**src/rtl/pc_fetch_pkg.sv**
```systemverilog
// Shared encodings and payload types for the PC / instruction-fetch stage.
package pc_fetch_pkg;

  localparam int unsigned XLEN = 32;

  typedef enum logic [1:0] {
    PC_SEQ = 2'b00,
    PC_BR  = 2'b01,
    PC_J   = 2'b10,
    PC_JR  = 2'b11
  } pc_src_e;

  typedef enum logic [1:0] {
    ST_REQ  = 2'b00,
    ST_DROP = 2'b01,
    ST_FULL = 2'b10
  } fetch_state_e;

  // One fetched instruction together with the address it came from.
  typedef struct packed {
    logic [XLEN-1:0] pc;
    logic [XLEN-1:0] inst;
  } fetch_pkt_t;

endpackage

```
**src/rtl/pc_fetch_next_pc_calc.sv**
```systemverilog
// Redirect target for the instruction held in decode: branch, jump or register jump.
module next_pc_calc
  import pc_fetch_pkg::*;
(
  input  logic [XLEN-1:0] inst_pc_i,
  input  logic [25:0]     inst_i,
  input  logic [XLEN-1:0] rs_val_i,
  input  logic [1:0]      pc_src_i,
  output logic [XLEN-1:0] target_c_o
);

  logic [XLEN-1:0] p4;
  logic [XLEN-1:0] br_off;

  assign p4     = inst_pc_i + XLEN'(4);
  assign br_off = {{14{inst_i[15]}}, inst_i[15:0], 2'b00};

  always_comb begin
    target_c_o = p4;
    case (pc_src_e'(pc_src_i))
      PC_BR:   target_c_o = p4 + br_off;
      PC_J:    target_c_o = {p4[31:28], inst_i[25:0], 2'b00};
      PC_JR:   target_c_o = rs_val_i;
      default: target_c_o = p4;
    endcase
  end

endmodule

```
**src/rtl/pc_fetch.sv**
```systemverilog
// PC register, req/ack fetch port with a one-entry skid buffer, decode-facing
// instruction register and a saturating count of squashed fetches.
module pc_fetch
  import pc_fetch_pkg::*;
#(
  parameter logic [31:0]  RESET_PC     = 32'h0000_0000,
  parameter int unsigned  SQUASH_CNT_W = 16
) (
  input  logic                    clk,
  input  logic                    reset,
  input  logic                    stall,
  input  logic [1:0]              pc_src,
  input  logic [XLEN-1:0]         rs_val,
  output logic                    imem_req,
  output logic [XLEN-1:0]         imem_addr,
  input  logic                    imem_ack,
  input  logic [XLEN-1:0]         imem_rdata,
  output logic [XLEN-1:0]         inst_out,
  output logic [XLEN-1:0]         inst_pc,
  output logic                    inst_valid,
  output logic [SQUASH_CNT_W-1:0] squash_cnt
);

  fetch_state_e            state_q, state_d;
  logic [XLEN-1:0]         pc_q, pc_d;
  logic [XLEN-1:0]         addr_q, addr_d;
  fetch_pkt_t              inst_q, inst_d;
  fetch_pkt_t              skid_q, skid_d;
  logic                    valid_q, valid_d;
  logic                    req_q, req_d;
  logic [SQUASH_CNT_W-1:0] squash_q, squash_d;
  logic                    squash_inc;

  logic                    consume;
  logic                    redirect;
  logic                    slot_free;
  logic [XLEN-1:0]         target;

  assign consume   = valid_q & ~stall;
  assign redirect  = consume & (pc_src_e'(pc_src) != PC_SEQ);
  assign slot_free = ~valid_q | consume;

  next_pc_calc u_next_pc_calc (
    .inst_pc_i  (inst_q.pc),
    .inst_i     (inst_q.inst[25:0]),
    .rs_val_i   (rs_val),
    .pc_src_i   (pc_src),
    .target_c_o (target)
  );

  // Next-state, fetch address and decode-register update.
  always_comb begin
    state_d    = state_q;
    pc_d       = pc_q;
    addr_d     = addr_q;
    inst_d     = inst_q;
    skid_d     = skid_q;
    valid_d    = valid_q;
    squash_inc = 1'b0;

    case (state_q)
      ST_REQ: begin
        if (redirect) begin
          pc_d    = target;
          valid_d = 1'b0;
          if (imem_ack) begin
            squash_inc = 1'b1;
            addr_d     = target;
          end else begin
            state_d = ST_DROP;
          end
        end else if (imem_ack) begin
          if (slot_free) begin
            inst_d  = '{pc: addr_q, inst: imem_rdata};
            valid_d = 1'b1;
          end else begin
            skid_d  = '{pc: addr_q, inst: imem_rdata};
            state_d = ST_FULL;
          end
          addr_d = addr_q + XLEN'(4);
          pc_d   = addr_q + XLEN'(4);
        end else if (consume) begin
          valid_d = 1'b0;
        end
      end
      // Wrong-path request still outstanding; swallow its data before refetching.
      ST_DROP: begin
        if (imem_ack) begin
          squash_inc = 1'b1;
          addr_d     = pc_q;
          state_d    = ST_REQ;
        end
      end
      ST_FULL: begin
        if (redirect) begin
          squash_inc = 1'b1;
          addr_d     = target;
          pc_d       = target;
          valid_d    = 1'b0;
          state_d    = ST_REQ;
        end else if (consume) begin
          inst_d  = skid_q;
          valid_d = 1'b1;
          state_d = ST_REQ;
        end
      end
      default: state_d = ST_REQ;
    endcase

    squash_d = (squash_inc && (squash_q != '1)) ? squash_q + SQUASH_CNT_W'(1) : squash_q;
    req_d    = (state_d != ST_FULL);
  end

  always_ff @(posedge clk or posedge reset) begin
    if (reset) begin
      state_q  <= ST_REQ;
      pc_q     <= RESET_PC;
      addr_q   <= RESET_PC;
      inst_q   <= '0;
      skid_q   <= '0;
      valid_q  <= 1'b0;
      req_q    <= 1'b1;
      squash_q <= '0;
    end else begin
      state_q  <= state_d;
      pc_q     <= pc_d;
      addr_q   <= addr_d;
      inst_q   <= inst_d;
      skid_q   <= skid_d;
      valid_q  <= valid_d;
      req_q    <= req_d;
      squash_q <= squash_d;
    end
  end

  assign imem_req   = req_q;
  assign imem_addr  = addr_q;
  assign inst_out   = inst_q.inst;
  assign inst_pc    = inst_q.pc;
  assign inst_valid = valid_q;
  assign squash_cnt = squash_q;

endmodule

```
**config.mk**
```make
export PLATFORM = asap7
export DESIGN_NAME = pc_fetch
export DESIGN_NICKNAME = d
export VERILOG_FILES = /design/src/rtl/pc_fetch_pkg.sv /design/src/rtl/pc_fetch_next_pc_calc.sv /design/src/rtl/pc_fetch.sv
export SDC_FILE = /design/constraint.sdc
export NUM_CORES = 1
export LEC_CHECK = 0
export ABC_AREA = 1
export BUFFER_PORTS_ARGS = -buffer_cell BUFx2_ASAP7_75t_R
export CORE_MARGIN = 2.5
export CORE_UTILIZATION = 49
export CORNER = TC
export CTS_CLUSTER_SIZE = 25
export DETAILED_ROUTE_END_ITERATION = 10
export PLACE_DENSITY = 0.71
export SYNTH_ARGS = -nofsm -noshare
export SYNTH_HDL_FRONTEND = slang
export SYNTH_SLANG_ARGS = --single-unit
```
**constraint.sdc**
```tcl
# times in ps, capacitances in fF
create_clock -name clk -period 1000 [get_ports clk]
set_input_delay 100 -clock clk [delete_from_list [all_inputs] [get_ports clk]]
set_output_delay 100 -clock clk [all_outputs]
set_load 0.5 [all_outputs]
```
==> out/summary.txt, run 1 <==
Status - completed
Multi-input gate area - 138 um^2
Synth Register Bits - 212
CP Data Arrival Time - 756 ps
Fmax - 1440 MHz
Sw frac - 47.4%
Share of synthesized flip-flops with an asynchronous set or reset - 100%
Die height - 27.1 um
H-tree Lvls - 1
Mean Syn Cell Area - 0.122 um^2
Final WL - 6.28 mm
Clock Skews - 9.53 ps
Clock share of power - 9.8%
Psw - 0.000956 W
Maximum VDD drop - 0.00357 V
Power Internal - 0.00106 W
Setup CP Type - reg -> reg
Clock-pin transition on the worst setup and hold timing paths - 17 ps
FF+latch area - 80.4 um^2
Sequential power share - 27.5%
CTS root buf - BUFx8
Vias in the first global route - 16400
Initial Utilization - 49.7%
IO Count - 184
# hold bufs at CTS - 0
Synth area leaders - DFFASRHQNx1 (34%), NOR2x1 (9.3%), AO21x1 (9.1%)
Critical Path Start - inst_valid
Hold WC Path Type - in -> reg
Hpwl dp - 4.72 mm
GR Util All Layers - 10.0%
M2 Routed Length - 2.29 mm
CP Capture Type - register
Setup TNS - 0 ps
Layout fillers - 2661
Area leader, netlist - DFFASRHQNx1
Max clock buf depth - 3
Synth Flop Type - DFFASRHQNx1
First-pass GRT wire length - 9.38 mm
Sequential fraction of the synthesis area - 33.6%
Relative max-transition margin - 17.9%
Num CTS Buffers - 14
CORE AREA - 482 um^2
Crit Path Max Fanout - 90
DRC viols - 0
Largest net degree at the start of global routing - 130
Leak pwr - 175 nW
Yosys warning count - 1
Layout cell share with drive strength beyond 1 - 20.6%
HP Start - imem_rdata[1]
Placer Congestion - 0.605
Global route overflow - 0
First-pass iteration count of the detailed router - 4
Period utilization - 69.3%
Netlist cell types - 41
Pwr dens - 7590 mW/mm^2
Syn Inst Count - 1962
Final Max Tran Viols - 0
Antenna viol nets, final - 0
Area grow syn2layout - 11.1%
WL M3 - 2.94 mm
Die width - 27.1 um
Minimum clock period after layout - 693 ps
CTS tree - done
Post-synth top area share - 33.6%
Setup crit start kind - register
Row cnt - 81
Antenna cells - 0
Max-Cap Viols - 0
DR WL M4 - 857 um
Vias/cell - 7.55
Vias after detailed routing - 18500
Worst Path Required - 1063 ps
DRT iter0 DRCs - 325
Skew-Pair Late Insertion Delay - 87 ps
Die area - 734 um^2
Final nets - 2352
Tightest Pin Transition - 263 ps
Routed length per placed instance - 2.56 um
Comb pwr share - 62.7%
Post-CTS Setup Repair Bufs - 0
Final hold violation count - 0
RSZ-0062 raised after global routing - false
Port Buffers - 183
Clk sink count - 212
Post-CTS sizing - 0
R2r startpoint - inst_valid
Post-Syn Area - 239 um^2
Final Setup Violations - 0
Final core occ - 55.2%
[synth_stat cells (2+ instances only)]
cell type,n
DFFASRHQNx1,212
NAND3x1,21
NOR3x1,8
NAND3x2,3
INVx1,278
XNOR2x2,4
BUFx3,11
AND5x1,2
AO221x1,12
AOI221x1,5
AND4x1,3
AND2x4,3
OA21x2,59
AOI21x1,121
OR5x1,2
OAI21x1,97
INVx2,8
OR4x1,4
NAND2x2,13
OR3x1,23
AND2x2,77
BUFx2,95
OR2x2,12
NOR2x1,255
AOI22x1,24
NAND2x1,183
OAI22x1,2
FAx1,2
XOR2x2,39
XOR2x1,5
AO22x1,6
AND3x1,85
AO32x1,6
NOR2x2,13
AO21x1,250
MAJx2,2
OA211x2,13
[final cells by class]
cell class / count / share of cell area [%]
multi-input combinational: 1356 / 52.0
clock buffer: 19 / 1.86
timing repair buffer: 198 / 5.71
tap: 162 / 1.78
sequential: 212 / 30.2
inverter: 286 / 4.78
clock inverter: 2 / 0.170
tie: 212 / 3.49
[layer usage]
layer / up-vias / global-route usage [%]
M1: 6761 / -
M2: 10300 / 23.7
M3: 1249 / 19.5
M4: 137 / 3.91
M5: 2 / 1.76
M6: 0 / 0
M7: - / 0
[cell families after synthesis]
| family | after synthesis | share of synthesized area [%] |
|---|---|---|
| compound gates | 596 | 26.4 |
| xor+xnor | 48 | 3.25 |
| fa+ha+maj | 4 | 0.280 |
| buf+inv | 393 | 8.61 |
| flops | 212 | 33.6 |
| other cells | 1 | 0.0183 |
| simple gates | 708 | 27.9 |
[placed cells by master, fill, tap and decap left out, types with 8 or more instances in the layout]
| master | n |
|---|---|
| OR3x1 | 23 |
| BUFx2 | 183 |
| NOR2x2 | 13 |
| NOR2x1 | 255 |
| OR2x2 | 12 |
| AND3x1 | 85 |
| OA21x2 | 59 |
| BUFx16f | 11 |
| AO221x1 | 12 |
| TIEHIx1 | 212 |
| OA211x2 | 13 |
| AND2x2 | 77 |
| NAND2x2 | 13 |
| AO21x1 | 250 |
| AOI22x1 | 24 |
| INVx1 | 275 |
| OAI21x1 | 97 |
| DFFASRHQNx1 | 212 |
| INVx2 | 9 |
| NAND3x1 | 21 |
| NAND2x1 | 183 |
| XOR2x2 | 39 |
| AOI21x1 | 121 |
| BUFx3 | 12 |
| NOR3x1 | 8 |
[stage by stage]
| stage | setup WS [ps] | instance area, um^2 | power (W) | hold WS [ps] | std cells |
|---|---|---|---|---|---|
| floorplan | 95.0 | 249 | 0.00161 | 53.8 | 2173 |
| global placement | 346 | 260 | 0.00180 | 54.9 | 2425 |
| detailed placement | 339 | 260 | 0.00182 | 55.6 | 2425 |
| CTS | 369 | 266 | 0.00202 | 34.5 | 2446 |
| global route | 280 | 266 | 0.00210 | 34.3 | 2447 |
| finish | 307 | 266 | 0.00202 | 37.2 | 2447 |
[path summary, 6_finish.rpt]
kind / endpoint / slack, ps / cells after the start
setup / recovery: inst_pc[25] / 307 / 10
hold / removal: skid_q[1] / 37 / 2
setup reg to reg: inst_pc[25] / 307 / 10
hold reg to reg: pc_q[4] / 56 / 1
max in group asynchronous: imem_req / 752 / 3
min in group asynchronous: squash_cnt[12] / 41 / 2
[worst max-delay path, stage by stage (launching register included)]
cell and delay [ps]:
DFFASRHQNx1 64, INVx1 20, AND2x2 96, AND2x2 92, INVx2 120, OAI21x1 37, NOR2x1 19, BUFx10 38
BUFx24 42, NOR2x1 27, AO21x1 22
[power groups by stage]
| stage | Sequential, W | Clock (W) | Combinational, W |
|---|---|---|---|
| after floorplan | 0.000526 | 0 | 0.00109 |
| after detailed placement | 0.000559 | 0 | 0.00126 |
| final | 0.000555 | 0.000197 | 0.00127 |
| after global routing | 0.000563 | 0.000206 | 0.00133 |
| after CTS | 0.000554 | 0.000199 | 0.00126 |
| after global placement | 0.000558 | 0 | 0.00124 |
[sequential cells by signal (all words and copies together) (netlist names)]
register	count
inst_pc	32
inst_valid	1
pc_q	32
squash_cnt	16
state_q	2
skid_q	64
inst_out	32
imem_addr	32
imem_req	1
Power figures use the tool's default switching activity.
==> inputs of run 2 (changes only) <==
- PLACE_DENSITY: 0.71 -> 0.73
- clock period: 1000 -> 630 ps (I/O delays scaled with it)
==> run 2 against run 1 <==
  * Flip-flop and latch count unchanged
  * Die area unchanged
  * First-iteration DRC count increased by 30%
==> out/summary.txt, run 2 (synthesis gave the netlist of run 1 again) <==
Status - completed
CORE AREA - 482 um^2 (unchanged)
Skew-Pair Late Insertion Delay - 91 ps (+4 ps)
Clock-pin transition on the worst setup and hold timing paths - 18 ps (about the same)
Routed length per placed instance - 2.57 um (about the same)
DRC viols - 0 (unchanged)
Most frequent cells in the layout - INVx1 (275), NOR2x1 (255), AO21x1 (250), DFFASRHQNx1 (212), TIEHIx1 (212)
Clk sink count - 212 (unchanged)
Maximum VDD drop - 0.00631 V (+77%)
Hold WC Path Type - in -> async
Final core occ - 55.6% (+0.38 points)
Period utilization - 88.5% (+19 points)
Leak pwr - 176 nW (+1.1%)
Tightest Pin Transition - 247 ps (-15.8 ps)
CP Capture Type - register
Relative max-transition margin - 22.8% (+4.9 points)
Port Buffers - 183 (unchanged)
Minimum clock period after layout - 558 ps (-135 ps)
GR Util All Layers - 10.0% (+0.018 points)
Final hold violation count - 0 (unchanged)
Initial Utilization - 49.7% (unchanged)
DRT iter0 DRCs - 421 (+30%)
Final Setup Violations - 0 (unchanged)
CP Data Arrival Time - 622 ps (-134 ps)
Placer Congestion - 0.605 (about the same)
Commonest non-fill, non-tap cell in the layout - INVx1
Setup TNS - 0 ps (unchanged)
H-tree Lvls - 1 (unchanged)
CTS root buf - BUFx8
Antenna viol nets, final - 0 (unchanged)
Post-CTS sizing - 0 (unchanged)
Largest Register - skid_q
Die height - 27.1 um (unchanged)
Die width - 27.1 um (unchanged)
Reg2Reg Setup Slack - 72 ps (-235 ps)
CTS tree - done
Max reg flops - 64 (unchanged)
Fmax - 1790 MHz (+24%)
Pwr dens - 12000 mW/mm^2 (+58%)
First-pass GRT wire length - 9.40 mm (+0.19%)
Layout cell share with drive strength beyond 1 - 21.6% (+1.0 points)
Final nets - 2380 (+1.2%)
Largest net degree at the start of global routing - 93 (-28%)
First-pass iteration count of the detailed router - 4 (unchanged)
Clock Skews - 12.1 ps (+2.59 ps)
Area after DPL - 261 um^2 (+0.40%)
Critical Path Start - inst_pc[2]
R2r startpoint - inst_pc[2]
Worst Path Required - 694 ps (-369 ps)
Setup CP Type - reg -> reg
Crit Path Max Fanout - 7 (-92%)
Final Power - 0.00321 W (+59%)
Post-CTS Setup Repair Bufs - 0 (unchanged)
Die area - 734 um^2 (unchanged)
Final WL - 6.36 mm (+1.3%)
Max clock buf depth - 3 (unchanged)
Antenna cells - 0 (unchanged)
Final Max Tran Viols - 0 (unchanged)
RSZ-0062 raised after global routing - false
R2R depth - 19 (+9)
# hold bufs at CTS - 18 (+18)
Vias after detailed routing - 18600 (+0.72%)
Num CTS Buffers - 14 (unchanged)
Setup crit start kind - register
IO Count - 184 (unchanged)
Row cnt - 81 (unchanged)
Hpwl dp - 4.85 mm (+2.7%)
Vias in the first global route - 16300 (-0.54%)
Layout fillers - 2625 (-1.4%)
Worst r2r dst - imem_addr[30]
Fin area - 268 um^2 (+0.69%)
Vias/cell - 7.52 (-0.50%)
Global route overflow - 0 (unchanged)
Max-Cap Viols - 0 (unchanged)
Area grow syn2layout - 11.9%
==> run 2: metal layers <==
layer	vias up	wire length [um]	global-route usage (%)	part of all wire, %
M7	-	0	0	0
M6	0	0	0	0
M5	2	167	1.57	2.6
M4	136	914	4.04	14
M3	1335	2990	19.6	47
M2	10300	2290	23.6	36
M1	6819	-	-	-
==> run 2: area by class of cell <==
type                    count  area, um^2  area share, %
well taps                 162        4.72           1.76
repair buffers            226        17.1           6.37
multi-input cells        1356         138           51.6
clock buffers              17        4.51           1.68
flip-flops and latches    212        80.4           30.0
clock inverters             6       0.802          0.299
tie cells                 212        9.27           3.46
inverters                 286        12.8           4.76
==> run 2: per-stage QoR <==
step,worst slack [ps],hold slack [ps],instances
2_1_floorplan,130,53.8,2173
3_3_place_gp,90.6,55.0,2436
3_5_place_dp,84.0,55.7,2436
4_1_cts,78.4,6.54,2477
5_1_grt,46.2,0.251,2477
6_report,72.3,2.06,2477
==> run 2: critical path, stage by stage, from the launching register on <==
cell	delay (ps)
DFFASRHQNx1	81
NOR2x2	34
NAND2x2	43
NOR2x2	36
NAND2x2	31
NOR2x2	23
NAND2x1	17
NAND2x1	21
XOR2x2	49
NOR2x1	19
INVx1	19
OA21x2	29
INVx1	11
AOI21x1	18
NAND2x1	13
AOI21x1	14
AOI21x1	18
AOI21x1	20
NAND2x1	15
AOI21x1	15
==> run 2: how the worst max path moves through the flow <==
stage / to / slack (ps) / cells after the start
after floorplan: imem_addr[16] / 130 / 18
final: imem_addr[30] / 72 / 19
after detailed placement: pc_q[30] / 84 / 19
after global placement: pc_q[27] / 91 / 17
after CTS: pc_q[27] / 78 / 17
after global routing: imem_addr[30] / 46 / 19
==> run 2: report_power, final <==
part           internal [W]  switching, W  total (W)  leakage [nW]
registers          0.000670      0.000207   0.000877          37.2
clock network      0.000156      0.000155   0.000310          7.73
logic              0.000848       0.00117    0.00202           132
